**config.mk**
```make
export PLATFORM = asap7
export DESIGN_NAME = wire_select_sequencer
export DESIGN_NICKNAME = d
export VERILOG_FILES = /design/src/rtl/wire_select_sequencer_pkg.sv /design/src/rtl/wire_select_program_ram.sv /design/src/rtl/wire_select_sequencer.sv
export SDC_FILE = /design/constraint.sdc
export NUM_CORES = 1
export LEC_CHECK = 0
export ABC_AREA = 0
export BUFFER_PORTS_ARGS = -buffer_cell BUFx2_ASAP7_75t_R
export CORE_ASPECT_RATIO = 0.8
export CORE_UTILIZATION = 57
export CORNER = BC
export DETAILED_ROUTE_END_ITERATION = 8
export HOLD_SLACK_MARGIN = 15.0
export PLACE_DENSITY = 0.81
export SLEW_MARGIN = 30
export SYNTH_ARGS = -nofsm -noshare
export SYNTH_HDL_FRONTEND = slang
export SYNTH_SLANG_ARGS = --single-unit
```
**constraint.sdc**
```tcl
# times in ps, capacitances in fF
create_clock -name clk -period 470 [get_ports clk]
set_input_delay 70.5 -clock clk [delete_from_list [all_inputs] [get_ports clk]]
set_output_delay 70.5 -clock clk [all_outputs]
set_load 0.5 [all_outputs]
```
**src/rtl/wire_select_sequencer_pkg.sv**
```systemverilog
// Shared definitions for the wire select sequencer.
//   wire_seq_state_t : sequencer operating states (LOAD, DRAIN, READY, RUN)
//   SELECTS_PER_STEP : number of select fields per program step (a, b, c)
//   step_width()     : packed width of one program step for a given select width
package wire_select_sequencer_pkg;

    typedef enum logic [1:0] {
        LOAD  = 2'd0,
        DRAIN = 2'd1,
        READY = 2'd2,
        RUN   = 2'd3
    } wire_seq_state_t;

    localparam int unsigned SELECTS_PER_STEP = 3;

    function automatic int unsigned step_width(input int unsigned choice_width);
        return SELECTS_PER_STEP * choice_width;
    endfunction

endpackage

```
**src/rtl/wire_select_program_ram.sv**
```systemverilog
// Program buffer for the wire select sequencer: simple dual-port memory with a
// synchronous write port and a registered read port. Contents are not reset.
// Ports:
//   clk    in  clock
//   we     in  write enable
//   waddr  in  write address
//   wdata  in  write data (one packed select triple)
//   re     in  read enable; rdata updates only when high
//   raddr  in  read address
//   rdata  out registered read data
module wire_select_program_ram #(
    parameter int unsigned DEPTH      = 16,
    parameter int unsigned WIDTH      = 6,
    parameter int unsigned ADDR_WIDTH = $clog2(DEPTH)
) (
    input  logic                  clk,
    input  logic                  we,
    input  logic [ADDR_WIDTH-1:0] waddr,
    input  logic [WIDTH-1:0]      wdata,
    input  logic                  re,
    input  logic [ADDR_WIDTH-1:0] raddr,
    output logic [WIDTH-1:0]      rdata
);

    logic [WIDTH-1:0] mem [DEPTH];

    always_ff @(posedge clk) begin
        if (we) begin
            mem[waddr] <= wdata;
        end
    end

    always_ff @(posedge clk) begin
        if (re) begin
            rdata <= mem[raddr];
        end
    end

endmodule

```
**src/rtl/wire_select_sequencer.sv**
```systemverilog
// Wire select sequencer: loads a gate program (one {a,b,c} select triple per
// step) from an AXI-Stream slave, then replays it one step per cycle on start.
// The program is retained after a run and can be replayed without reloading.
// Optional feature macro: WIRE_SELECT_CHECK_EN -- when defined, beats with an
// out-of-range select or with two equal selects are accepted but not stored,
// and set the sticky error flag.
// Ports:
//   clk, resetn        clock, synchronous active-low reset
//   s_axis_tdata       packed {a_sel, b_sel, c_sel}, a_sel in the MSBs
//   s_axis_tvalid/tready/tlast  program load stream
//   reload             pulse: discard program and return to loading
//   start              pulse: replay stored program
//   busy, step_valid   high while steps are emitted
//   step_last          marks the final step of a run
//   a/b/c_select       current step's selects (held when step_valid is low)
//   program_length     number of stored steps
//   error              sticky error, cleared by reset or reload
module wire_select_sequencer
    import wire_select_sequencer_pkg::*;
#(
    parameter int unsigned NUMBER_OF_INPUT_WIRES = 4,
    parameter int unsigned CHOICE_WIDTH          = $clog2(NUMBER_OF_INPUT_WIRES),
    parameter int unsigned PROGRAM_DEPTH         = 16,
    parameter int unsigned ADDR_WIDTH            = $clog2(PROGRAM_DEPTH)
) (
    input  logic                                   clk,
    input  logic                                   resetn,
    input  logic [SELECTS_PER_STEP*CHOICE_WIDTH-1:0] s_axis_tdata,
    input  logic                                   s_axis_tvalid,
    output logic                                   s_axis_tready,
    input  logic                                   s_axis_tlast,
    input  logic                                   reload,
    input  logic                                   start,
    output logic                                   busy,
    output logic                                   step_valid,
    output logic                                   step_last,
    output logic [CHOICE_WIDTH-1:0]                a_select,
    output logic [CHOICE_WIDTH-1:0]                b_select,
    output logic [CHOICE_WIDTH-1:0]                c_select,
    output logic [ADDR_WIDTH:0]                    program_length,
    output logic                                   error
);

    localparam int unsigned STEP_WIDTH = step_width(CHOICE_WIDTH);
    localparam int unsigned LEN_WIDTH  = ADDR_WIDTH + 1;

    localparam logic [1:0] ST_LOAD  = 2'(LOAD);
    localparam logic [1:0] ST_DRAIN = 2'(DRAIN);
    localparam logic [1:0] ST_READY = 2'(READY);
    localparam logic [1:0] ST_RUN   = 2'(RUN);

    localparam logic [LEN_WIDTH-1:0] FULL_COUNT = LEN_WIDTH'(PROGRAM_DEPTH);
    localparam logic [LEN_WIDTH-1:0] LAST_SLOT  = LEN_WIDTH'(PROGRAM_DEPTH - 1);
    localparam logic [LEN_WIDTH-1:0] ONE        = LEN_WIDTH'(1);

    logic [1:0]            state_q, state_d;
    logic [LEN_WIDTH-1:0]  wr_ptr_q, wr_ptr_d;
    logic [LEN_WIDTH-1:0]  rd_ptr_q, rd_ptr_d;
    logic [LEN_WIDTH-1:0]  length_q, length_d;
    logic                  error_q, error_d;
    logic                  step_last_q, step_last_d;
    logic                  tready_q, tready_d;
    logic [STEP_WIDTH-1:0] hold_q;

    logic                  beat;
    logic                  beat_ok;
    logic                  ram_we;
    logic                  ram_re;
    logic [ADDR_WIDTH-1:0] ram_raddr;
    logic [STEP_WIDTH-1:0] ram_rdata;
    logic [STEP_WIDTH-1:0] sel_word;

    assign beat = s_axis_tvalid & tready_q;

`ifdef WIRE_SELECT_CHECK_EN
    logic [CHOICE_WIDTH-1:0] in_a, in_b, in_c;

    assign in_a = s_axis_tdata[3*CHOICE_WIDTH-1:2*CHOICE_WIDTH];
    assign in_b = s_axis_tdata[2*CHOICE_WIDTH-1:CHOICE_WIDTH];
    assign in_c = s_axis_tdata[CHOICE_WIDTH-1:0];

    assign beat_ok = (32'(in_a) < NUMBER_OF_INPUT_WIRES) &&
                     (32'(in_b) < NUMBER_OF_INPUT_WIRES) &&
                     (32'(in_c) < NUMBER_OF_INPUT_WIRES) &&
                     (in_a != in_b) && (in_b != in_c) && (in_a != in_c);
`else
    assign beat_ok = 1'b1;
`endif

    always_comb begin
        state_d     = state_q;
        wr_ptr_d    = wr_ptr_q;
        rd_ptr_d    = rd_ptr_q;
        length_d    = length_q;
        error_d     = error_q;
        step_last_d = step_last_q;
        ram_we      = 1'b0;
        ram_re      = 1'b0;
        ram_raddr   = rd_ptr_q[ADDR_WIDTH-1:0];

        unique case (state_q)
            ST_LOAD: begin
                if (reload) begin
                    wr_ptr_d = '0;
                    length_d = '0;
                    error_d  = 1'b0;
                end else if (beat) begin
                    if (beat_ok) begin
                        ram_we   = 1'b1;
                        wr_ptr_d = wr_ptr_q + ONE;
                    end else begin
                        error_d = 1'b1;
                    end
                    if (s_axis_tlast) begin
                        // Rejected beats are not counted; an empty program keeps loading.
                        length_d = wr_ptr_d;
                        if (wr_ptr_d != '0) begin
                            state_d = ST_READY;
                        end
                    end else if (beat_ok && (wr_ptr_q == LAST_SLOT)) begin
                        error_d  = 1'b1;
                        length_d = FULL_COUNT;
                        state_d  = ST_DRAIN;
                    end
                end
            end
            ST_DRAIN: begin
                if (reload) begin
                    state_d  = ST_LOAD;
                    wr_ptr_d = '0;
                    length_d = '0;
                    error_d  = 1'b0;
                end else if (beat && s_axis_tlast) begin
                    state_d = ST_READY;
                end
            end
            ST_READY: begin
                if (reload) begin
                    state_d  = ST_LOAD;
                    wr_ptr_d = '0;
                    length_d = '0;
                    error_d  = 1'b0;
                end else if (start) begin
                    // Issue the read of step 0 now so it appears the next cycle.
                    state_d     = ST_RUN;
                    ram_re      = 1'b1;
                    ram_raddr   = '0;
                    rd_ptr_d    = ONE;
                    step_last_d = (length_q == ONE);
                end
            end
            ST_RUN: begin
                if (step_last_q) begin
                    state_d     = ST_READY;
                    step_last_d = 1'b0;
                end else begin
                    // rd_ptr_q is the index of the step that appears next cycle.
                    ram_re      = 1'b1;
                    ram_raddr   = rd_ptr_q[ADDR_WIDTH-1:0];
                    rd_ptr_d    = rd_ptr_q + ONE;
                    step_last_d = ((rd_ptr_q + ONE) == length_q);
                end
            end
            default: begin
                state_d = ST_LOAD;
            end
        endcase

        tready_d = (state_d == ST_LOAD) || (state_d == ST_DRAIN);
    end

    always_ff @(posedge clk) begin
        if (!resetn) begin
            state_q     <= ST_LOAD;
            wr_ptr_q    <= '0;
            rd_ptr_q    <= '0;
            length_q    <= '0;
            error_q     <= 1'b0;
            step_last_q <= 1'b0;
            tready_q    <= 1'b0;
            hold_q      <= '0;
        end else begin
            state_q     <= state_d;
            wr_ptr_q    <= wr_ptr_d;
            rd_ptr_q    <= rd_ptr_d;
            length_q    <= length_d;
            error_q     <= error_d;
            step_last_q <= step_last_d;
            tready_q    <= tready_d;
            if (step_valid) begin
                hold_q <= ram_rdata;
            end
        end
    end

    wire_select_program_ram #(
        .DEPTH      (PROGRAM_DEPTH),
        .WIDTH      (STEP_WIDTH),
        .ADDR_WIDTH (ADDR_WIDTH)
    ) u_program_ram (
        .clk   (clk),
        .we    (ram_we),
        .waddr (wr_ptr_q[ADDR_WIDTH-1:0]),
        .wdata (s_axis_tdata),
        .re    (ram_re),
        .raddr (ram_raddr),
        .rdata (ram_rdata)
    );

    // The read register is not reset, so outside a run the selects come from hold_q.
    assign sel_word = step_valid ? ram_rdata : hold_q;

    assign s_axis_tready  = tready_q;
    assign busy           = (state_q == ST_RUN);
    assign step_valid     = (state_q == ST_RUN);
    assign step_last      = step_last_q;
    assign a_select       = sel_word[3*CHOICE_WIDTH-1:2*CHOICE_WIDTH];
    assign b_select       = sel_word[2*CHOICE_WIDTH-1:CHOICE_WIDTH];
    assign c_select       = sel_word[CHOICE_WIDTH-1:0];
    assign program_length = length_q;
    assign error          = error_q;

endmodule

```
Yosys cells after proc, flatten, opt, wreduce, memory -nomap -nowiden --
Memories as Yosys holds them, arrays and structs flattened. A register that Yosys moved wholly into a read port is not among the register bits. Cells that the tools add are included.
Operators by class: add/sub/neg operators 2, equal/unequal tests 15, muxes and demuxes 50, bitwise logic cells 1, reductions and logical operators 13
Operator list (count):
- 5-bit 2-to-1 mux | 13
- 5-bit case mux with 2 select lines | 3
- 2-bit 2-to-1 mux | 10
- 1-bit 2-to-1 mux | 16
- 4-bit 2-to-1 mux | 3
- 5-bit by 1-bit adder with 5-bit output (second input constant) | 2
- 3-bit != test (second input constant) | 3
- 2-bit case mux with 4 select lines | 1
- 4-bit AND reduction | 2
- 6-bit 2-to-1 mux | 1
- 2-bit != test (second input constant) | 3
- 1-bit case mux with 2 select lines | 3
- 3-bit AND reduction | 2
- 5-bit by 1-bit == test with 1-bit output (second input constant) | 1
- 5-bit by 4-bit == test with 1-bit output (second input constant) | 1
- 5-bit == test | 1
- 5-bit AND reduction | 1
- 5-bit nonzero test | 1
- 2-bit by 1-bit == test with 1-bit output (second input constant) | 2
- 2-bit == test (second input constant) | 2
- 2-bit logical NOT | 2
- 4-bit != test (second input constant) | 1
- 2-bit nonzero test | 2
- 2-bit by 1-bit != test with 1-bit output (second input constant) | 1
- 4 further kinds | 4
Storage, ports and cells: register bits 26, memory bits (writable) 96, input bits 12, output and inout bits 16, word-level logic and storage cells 90, memories 1
Memory list:
- u_program_ram.mem | words 16, bits a word 6, rd ports 1, clocked after memory_dff 1, wr ports 1, line wire_select_program_ram.sv:25 | logic [WIDTH-1:0] mem [DEPTH];

Depth between registers and ports, before layout --
Gate-level depths: netlist of run 1.
depth after elaboration 12, depth in mapped cells 9, gate-level depth less buffers 6

Cells and area by module --
Synthesis of run 1 repeated with hierarchy kept, for this count alone.
Unflattened totals: cells, all modules 706, area total of the unflattened synthesis 90.381 um2
By module, submodules not included:
- wire_select_program_ram | instances 1, cells each 525, area each 67.826 um2, sequential area each 29.743 um2
- wire_select_sequencer | instances 1, cells each 181, area each 22.555 um2, sequential area each 7.582 um2

Worst setup path before layout of run 1 --
Ideal clock, no wire load.
path type input port to flip-flop, start point in reload, end point mem u_program_ram.mem[10][2], library setup time 15.1 ps, arrival time 227.7 ps, required time 454.9 ps, slack 227.3 ps, stages on the path 7, buffers on the path 3, path through BUFx8 -> OR5x2 -> BUFx6f -> OR4x2 -> BUFx6f -> NAND2x1 -> OA21x2
Between the ends: longest elaborated chain between the ends 4
Ends and longest elaborated chain:
- start, declared | line wire_select_sequencer.sv:32 | input logic reload,
- 1-bit 2-to-1 mux | line wire_select_sequencer.sv:103 | if (reload) begin
- 1-bit 2-to-1 mux | line wire_select_sequencer.sv:101 | unique case (state_q)
- 1-bit 2-to-1 mux | line wire_select_program_ram.sv:28 | if (we) begin
- 1-bit 2-to-1 mux (implied by the code) | line wire_select_program_ram.sv:29 | mem[waddr] <= wdata;
- end, declared | line wire_select_program_ram.sv:25
No other way between the ends.

Final worst setup path of run 1 --
start point reg state_q[1], end point out b_select[0]
Between the ends: longest elaborated chain between the ends 2
Ends and longest elaborated chain:
- start, declared | line wire_select_sequencer.sv:56 | logic [1:0] state_q, state_d;
- start signal, assigned | line wire_select_sequencer.sv:183 | state_q <= state_d;
- 2-bit == test | line wire_select_sequencer.sv:215 | assign step_valid = (state_q == ST_RUN);
- 6-bit 2-to-1 mux
- end, declared | line wire_select_sequencer.sv:38 | output logic [CHOICE_WIDTH-1:0] b_select,
No other way between the ends.

==> flow_summary.ini, run 1 <==
[global_route]
track_usage_pct = 10.8
grt.overflow.total = 0
grt_first_pass_wirelength_um = 2970
grt_pass1_vias = 5642
grt_max_degree = 39

[floorplan]
core_um2 = 162
row_count = 42
fp.dieArea_um2 = 221
fp.dieH_um = 13.5
io-pin-count = 28
die_w_um = 16.4
initial_core_util_pct = 58.0

[routing]
wire_per_inst_um = 2.46
avgViaCountPerCell = 8.32
firstDrtPassIters = 4
drt_iter0_drc = 190
vias = 6495
postRouteAntennaNets = 0
drt-total-wl_um = 1920
drc = 0

[yosys]
yosysWarningCount = 1
synth_cell_types = 43
syn-cell-area_um2 = 94.1
yosys_most_used_dff = DFFHQNx1
ys_seq_elements = 128
async_reset_ff_share_pct = 0
yosysSeqAreaShare_pct = 39.6
syn_nets = 705
syn_inst = 693
syn_avg_cell_area_um2 = 0.136

[critical_path]
r2r_cells = 6
critical_path_required_ps = 400
crit_slowest_cell = DFFHQNx1
cp.arrival_ps = 241
critPathBufInv = 2
cpLargestDelayFamily = flip-flops
rr_endpoint = u_program_ram.rdata[2]
crit_type = flip-flop to output pin
cpPeakStageDelay_ps = 70
cp_cell_sequence = OR2x4 > INVx6 > AND2x2 > AOI21x1 > BUFx2
start_kind = flip-flop
crit-reg2reg-launch = rd_ptr_q[0]
critical_path.endpoint_type = output pin
rrSetupSlack_ps = 159
cp_max_fo = 11

[power_and_ir_drop]
cellLeakagePower_uw = 0.0663
cellPowerDensity_nw_per_um2 = 10300
ir_worst_vdd_mv = 4.17
total_power_uw = 1020

[clock_network]
cts_max_path_buffers = 2
htree_levels = 4
clkTransAtPathRegs_ps = 13
cts_setup_buffers = 0
cts_tree = done
clk_latency_ps = 66
cts.sinks = 128
cts_hold_buf = 0
root_buffer = BUFx4
numCtsBuffers = 17
cts.repair.resized = 0

[timing]
final.period_utilization_pct = 66.3
setup_viol = 0
slew_headroom_pct = 39.0
final_hold_viol_count = 0
timing.final.ws_setup_ps = 158
max_freq_mhz = 3210
rsz0062_at_grt = false
clock_skew_ps = 8.44
tightestPinTransition_ps = 195
period_needed_ps = 312
slew_viol_final = 0
setup-tns-final_ps = 0

[layout]
seq_area_um2 = 37.3
multi_input_area_um2 = 50.0
antennaDiodeCount = 0
final_common_cell = DFFHQNx1
fillerInstances = 771
layout_common_cells = DFFHQNx1, OA21x2, NAND2x1
syn_to_final_growth_pct = 5.28
fin_cells = 781
finalNetCount = 696
drive_above_1_share_pct = 38.3

[min_path]
min_path_type = input port to flip-flop
hold_path_end = u_program_ram.mem[14][4]
min_path_cells = 2
min_from = s_axis_tdata[4]

[placement]
hpwl_um = 1340
dpl.cell_count = 749
preCtsSetupSlack_ps = 170
place_congestion = 0.590
port_buffers = 27

[run]
drv_cap = 0

[run_status]
outcome = complete, no violations
## sequential cells by signal (all words and copies together), names as in the netlist
name	count
error	1
state_q	2
u_program_ram.rdata	6
program_length	5
hold_q	6
u_program_ram.mem	96
wr_ptr_q	5
step_last	1
s_axis_tready	1
rd_ptr_q	5
## through the flow
step / hold WS, ps / utilization [%] / instance area, µm²
2_1_floorplan: 42.9 / - / 94.1
3_3_place_gp: 44.1 / 57.3 / 93.1
3_5_place_dp: 43.7 / 57.3 / 93.1
4_1_cts: 42.1 / 61.1 / 99.1
5_1_grt: 38.2 / 61.1 / 99.1
6_report: 38.8 / 61.1 / 99.1
## logic make-up (layout without fill, tap and decap cells)
group	count (synthesis)	in the layout	share of synthesized area, %
compound gates	258	258	30.5
xor+xnor	6	6	1.02
buf+inv	80	84	7.25
flops	128	128	39.6
simple gates	221	221	21.6
## report_power, final
| part | internal [µW] | total (µW) | switching, µW |
|---|---|---|---|
| clock network | 292 | 489 | 197 |
| registers | 437 | 454 | 16.2 |
| logic | 40.6 | 74.1 | 33.5 |
| total | 770 | 1020 | 247 |
## area by class of cell
class                           count  area share, %
Tap cell                           84           2.47
Sequential cell                   128           37.7
Clock inverter                     11           1.52
Timing Repair Buffer               29           2.16
Inverter                           23           1.16
Clock buffer                       21           4.59
Multi-Input combinational cell    485           50.4
## Yosys cell counts, types with 2 or more instances
library cell	count	share of area (%)
AND2x2	56	5.2
AND3x1	11	1.0
AND4x1	3	0.33
AND5x1	2	0.25
AO21x1	72	6.7
AO221x1	30	4.6
AO22x1	11	1.5
AO31x2	2	0.50
AOI21x1	10	1.2
AOI221x1	7	1.5
AOI22x1	6	0.93
BUFx2	31	2.4
BUFx3	8	0.74
BUFx6f	13	2.0
BUFx8	4	0.74
DFFHQNx1	128	40
INVx1	20	0.93
NAND2x1	81	7.5
NOR2x1	37	3.4
OA211x2	12	1.5
OA21x2	104	11
OR2x2	4	0.37
OR2x4	2	0.25
OR3x1	5	0.46
OR4x1	2	0.22
OR4x2	9	1.1
OR5x1	3	0.37
XNOR2x2	5	0.85
## metal layers
metal | share of wire [%] | routed length, µm | GRT usage (%)
M2 | 38 | 734 | 27.2
M6 | 0.052 | 1 | 0
M7 | 0 | 0 | 0
M5 | 1.1 | 22 | 1.69
M3 | 45 | 860 | 19.2
M4 | 16 | 299 | 4.75
## worst max path at each step
stage | from | end | slack (ps) | depth (start not counted)
floorplan | reload | u_program_ram.mem[10][2] | 227 | 7
CTS | state_q[1] | b_select[0] | 159 | 5
detailed placement | reload | u_program_ram.rdata[2] | 170 | 5
finish | state_q[1] | b_select[0] | 158 | 5
global placement | reload | u_program_ram.rdata[3] | 177 | 5
global route | state_q[1] | b_select[0] | 150 | 5
Note: power is estimated with default switching activity, not from simulation.
==> run 2: changes to the inputs <==
Settings changed: ABC_AREA 0 to 1, CORE_UTILIZATION 57 to 56, PLACE_DENSITY 0.81 to 0.82.
Clock period 470 ps to 270 ps, I/O delays scaled along.
==> flow_summary.ini, run 2 <==
[run_status]
outcome = complete, no violations

[layout]
final_common_cell = NAND2x1
largest_reg_flops = 96
multi_input_area_um2 = 52.2
seq_area_um2 = 37.3
fillerInstances = 809
finalNetCount = 781
drive_above_1_share_pct = 29.1
top_regs = u_program_ram.mem: 96 flops, hold_q: 6 flops, u_program_ram.rdata: 6 flops
syn_to_final_growth_pct = 7.96
fin_cells = 867
antennaDiodeCount = 0
largest_register = u_program_ram.mem
layout_common_cells = NAND2x1, DFFHQNx1, AOI21x1
finalCoreUtilization_pct = 61.4

[yosys]
async_reset_ff_share_pct = 0
syn-cell-area_um2 = 96.2
syn_nets = 765
ys_seq_elements = 128
synth.most_common_cell = NAND2x1
synth_cell_types = 30
yosys_most_used_dff = DFFHQNx1
synth_top_area_share_pct = 38.8
syn_inst = 753
synth_simple_gate_area_share_pct = 25.8
synth_area_leaders = DFFHQNx1, NAND2x1, AOI21x1
synthTopCellsByCount = NAND2x1, DFFHQNx1, AOI21x1
yosysSeqAreaShare_pct = 38.8
synth_compound_area_share_pct = 26.8
synth_comb_area_leader = compound AO/OA/AOI/OAI gates
yosysWarningCount = 1
yosys.area_share.adder_pct = 0
syn_avg_cell_area_um2 = 0.128
synth-xor-area-share_pct = 1.67
yosys.area.top_type = DFFHQNx1

[global_route]
grt_first_pass_wirelength_um = 3010
grt_max_degree = 25
grt.overflow.total = 0
track_usage_pct = 10.3
grt_pass1_vias = 5797

[critical_path]
cpPeakStageDelay_ps = 53
start_kind = flip-flop
cp_cell_sequence = NOR2x1 > BUFx3 > AND2x2 > AOI21x1 > BUFx2
cp.arrival_ps = 206
cp_max_fo = 11
critical_path_required_ps = 230
critical_path.endpoint_type = output pin
crit_slowest_cell = DFFHQNx1
crit_type = flip-flop to output pin

[placement]
dpl.cell_count = 832
preCtsSetupSlack_ps = 37.2
hpwl_um = 1370
place_congestion = 0.607
port_buffers = 27

[clock_network]
cts.sinks = 128
numCtsBuffers = 17
htree_levels = 4
clk_latency_ps = 62
clkTransAtPathRegs_ps = 12
cts_max_path_buffers = 2
cts_tree = done
cts_setup_buffers = 0
root_buffer = BUFx4

[routing]
drc = 0
drt-total-wl_um = 1880
avgViaCountPerCell = 7.34
firstDrtPassIters = 4
vias = 6360
postRouteAntennaNets = 0
drt_iter0_drc = 190
wire_per_inst_um = 2.17

[floorplan]
die_w_um = 16.7
row_count = 43
core_um2 = 169
initial_core_util_pct = 56.8
fp.dieH_um = 13.7
fp.dieArea_um2 = 229
io-pin-count = 28

[timing]
period_needed_ps = 246
tightestPinTransition_ps = 102
max_freq_mhz = 4060
rsz0062_at_grt = false
slew_viol_final = 0
setup-tns-final_ps = 0
final.period_utilization_pct = 91.3
final_hold_viol_count = 0
clock_skew_ps = 4.33
timing.final.ws_setup_ps = 23.6
slew_headroom_pct = 68.3
setup_viol = 0

[run]
drv_cap = 0

[power_and_ir_drop]
total_power_uw = 1760
cellLeakagePower_uw = 0.0737
ir_worst_vdd_mv = 7.71
cellPowerDensity_nw_per_um2 = 17000

[min_path]
min_path_type = input port to flip-flop
run 2: logic make-up (layout without fill, tap and decap cells):
group           Yosys count  count (layout)
flops                   128             128
simple gates            272             272
xor+xnor                 10              10
buf+inv                 103             131
compound gates          240             240
run 2: timing repair:
action                                  4_1_cts  5_1_grt
hold buffers                                  3        1
endpoints found under the hold margin        19        2
gates resized for setup                       0        0
endpoints found under the setup margin        0        0
run 2: power breakdown:
group	internal [µW]	total (µW)	switching (µW)	leakage [µW]
combinational	51.7	117	65.5	0.0502
clock	575	876	302	0.00548
sequential	753	771	17.9	0.0180
total	1380	1760	385	0.0737
run 2: layer usage:
| layer | wire, µm | vias up | GRT usage, % |
|---|---|---|---|
| M1 | - | 2485 | - |
| M2 | 787 | 3441 | 27.0 |
| M3 | 838 | 394 | 18.1 |
| M4 | 221 | 40 | 2.96 |
| M5 | 35 | 0 | 2.44 |
| M6 | 0 | 0 | 0 |
| M7 | 0 | - | 0 |
run 2: path summary, 6_finish.rpt:
path,cells after the start,slack (ps),end,from
min reg2reg,2,45,u_program_ram.mem[10][1],u_program_ram.mem[10][1]
max reg2reg,9,36,u_program_ram.rdata[2],state_q[0]
min,2,17,u_program_ram.mem[5][2],s_axis_tdata[2]
max,5,24,a_select[0],state_q[1]
run 2: worst max-delay path, delay by kind of cell, from the launching register on:
family | cells | cell delay, ps
DFF | 1 | 53
and+or+nand+nor | 2 | 38
buffers and inverters | 2 | 38
AOI/OAI and AO/OA | 1 | 10
run 2: through the flow:
step	instance area, µm²	hold WS (ps)
final	104	16.9
after global routing	104	15.1
after CTS	104	15.3
after detailed placement	97.7	44.3
after global placement	97.7	44.2
after floorplan	96.2	43.0
run 2: layout make-up:
| cell class | instances | share of cell area (%) |
|---|---|---|
| clock buffers | 26 | 5.24 |
| well taps | 86 | 2.41 |
| flip-flops and latches | 128 | 35.9 |
| repair buffers | 42 | 3.21 |
| inverters | 58 | 2.60 |
| multi-input cells | 522 | 50.2 |
| clock inverters | 5 | 0.379 |
==> run 3: changes to the inputs <==
Settings changed: ABC_AREA 1 to 0.
==> flow_summary.ini, run 3 (synthesis gave the netlist of run 1 again) <==
[routing]
firstDrtPassIters = 4
drc = 0
wire_per_inst_um = 2.49
drt-total-wl_um = 1990
avgViaCountPerCell = 8.20
postRouteAntennaNets = 0
drt_iter0_drc = 280
vias = 6533

[power_and_ir_drop]
pwr-share-seq_pct = 41.8
p_clk_share_pct = 51.0
ir_worst_vdd_mv = 9.22
p_int_uw = 1470
comb_power_share_pct = 7.2
cellPowerDensity_nw_per_um2 = 18600
p_sw_uw = 412
cellLeakagePower_uw = 0.0688
swShare_pct = 21.9

[clock_network]
cts.sinks = 128
root_buffer = BUFx4
numCtsBuffers = 17
htree_levels = 4
cts_max_path_buffers = 2
clk_latency_ps = 64
cts_tree = done
cts_setup_buffers = 0
clkTransAtPathRegs_ps = 11

[timing]
slew_viol_final = 0
max_freq_mhz = 3820
timing.final.ws_setup_ps = 8.55
setup-tns-final_ps = 0
slew_headroom_pct = 70.7
tightestPinTransition_ps = 93.9
rsz0062_at_grt = false
period_needed_ps = 261
setup_viol = 0
clock_skew_ps = 5.20
final_hold_viol_count = 0
final.period_utilization_pct = 96.8

[run_status]
outcome = complete, no violations

[layout]
largest_register = u_program_ram.mem
multi_input_area_um2 = 50.0
final_common_cell = DFFHQNx1
layout_common_cells = DFFHQNx1, OA21x2, NAND2x1
finalCoreUtilization_pct = 61.9
antennaDiodeCount = 0
fillerInstances = 743
top_regs = u_program_ram.mem: 96 flops, hold_q: 6 flops, u_program_ram.rdata: 6 flops
largest_reg_flops = 96
drive_above_1_share_pct = 40.0
finalNetCount = 713
syn_to_final_growth_pct = 7.47
seq_area_um2 = 37.4

[placement]
hpwl_um = 1340
preCtsSetupSlack_ps = 20.0
port_buffers = 27
place_congestion = 0.607

[floorplan]
fp.dieH_um = 13.6
fp.dieArea_um2 = 224
io-pin-count = 28
initial_core_util_pct = 57.6
row_count = 42
core_um2 = 164
die_w_um = 16.5

[critical_path]
critical_path_required_ps = 230
start_kind = flip-flop
crit_type = flip-flop to output pin
cp.arrival_ps = 221
critical_path.endpoint_type = output pin
cp_max_fo = 11

[global_route]
grt_max_degree = 52
grt_first_pass_wirelength_um = 3110
grt_pass1_vias = 5852
grt.overflow.total = 0
track_usage_pct = 11.1

[run]
drv_cap = 0

[min_path]
min_path_type = input port to flip-flop
## run 3: cell count changes in the layout (fill, tap and decap cells not counted), sizes merged, moves of 10 or more
cell and change:
AND2 +21, AOI21 -85, AO221 +31, AO21 +36
OR4 +10, OAI21 -13, AND3 -19, INV -36
NAND2 -80, OA21 +16
## run 3: worst paths after layout
check        cells after the start                  endpoint                    start  slack, ps
min reg2reg                      2   u_program_ram.mem[6][4]  u_program_ram.mem[6][4]         44
min                              4                 step_last                    start         22
max                              5               c_select[0]               state_q[1]          9
max reg2reg                      5  u_program_ram.mem[13][3]               state_q[0]         25
## run 3: metrics by stage
step,hold slack [ps],power [µW],cells,area [µm²]
after floorplan,42.9,919,693,94.1
after global placement,44.1,938,757,93.8
after detailed placement,44.0,940,757,93.8
after CTS,15.5,1880,796,101
after global routing,21.7,1920,797,101
final,22.5,1880,797,101
## run 3: power groups by stage
stage / sequential [µW] / combinational (µW) / clock (µW)
final: 788 / 135 / 960
after global routing: 789 / 140 / 987
after CTS: 788 / 134 / 961
after detailed placement: 810 / 131 / 0
after global placement: 809 / 129 / 0
after floorplan: 806 / 114 / 0
## run 3: metal layers
metal | vias to the layer above | wire length [µm] | track usage (%)
M7 | - | 0 | 0
M5 | 0 | 37 | 2.44
M6 | 0 | 0 | 0
M1 | 2460 | - | -
M3 | 521 | 898 | 20.3
M4 | 45 | 293 | 4.66
M2 | 3507 | 756 | 27.3
## run 3: layout make-up
type                            instances  area share, %
Clock inverter                          5          0.721
Timing Repair Buffer                   46           3.52
Tap cell                               84           2.42
Multi-Input combinational cell        485           49.4
Sequential cell                       128           36.9
Inverter                               23           1.14
Clock buffer                           26           5.87
## run 3: what timing repair did
item                                    in CTS  in global routing
hold buffers                                 8                  1
endpoints found under the setup margin       0                  6
resized for setup                            0                  2
hold endpoints to repair                    38                  1
## run 3: critical path, stage by stage, from the launching register on
cell and delay (ps):
DFFHQNx2 57, OR2x4 41, INVx6 12, AND2x2 19, AOI21x1 8, BUFx2 15
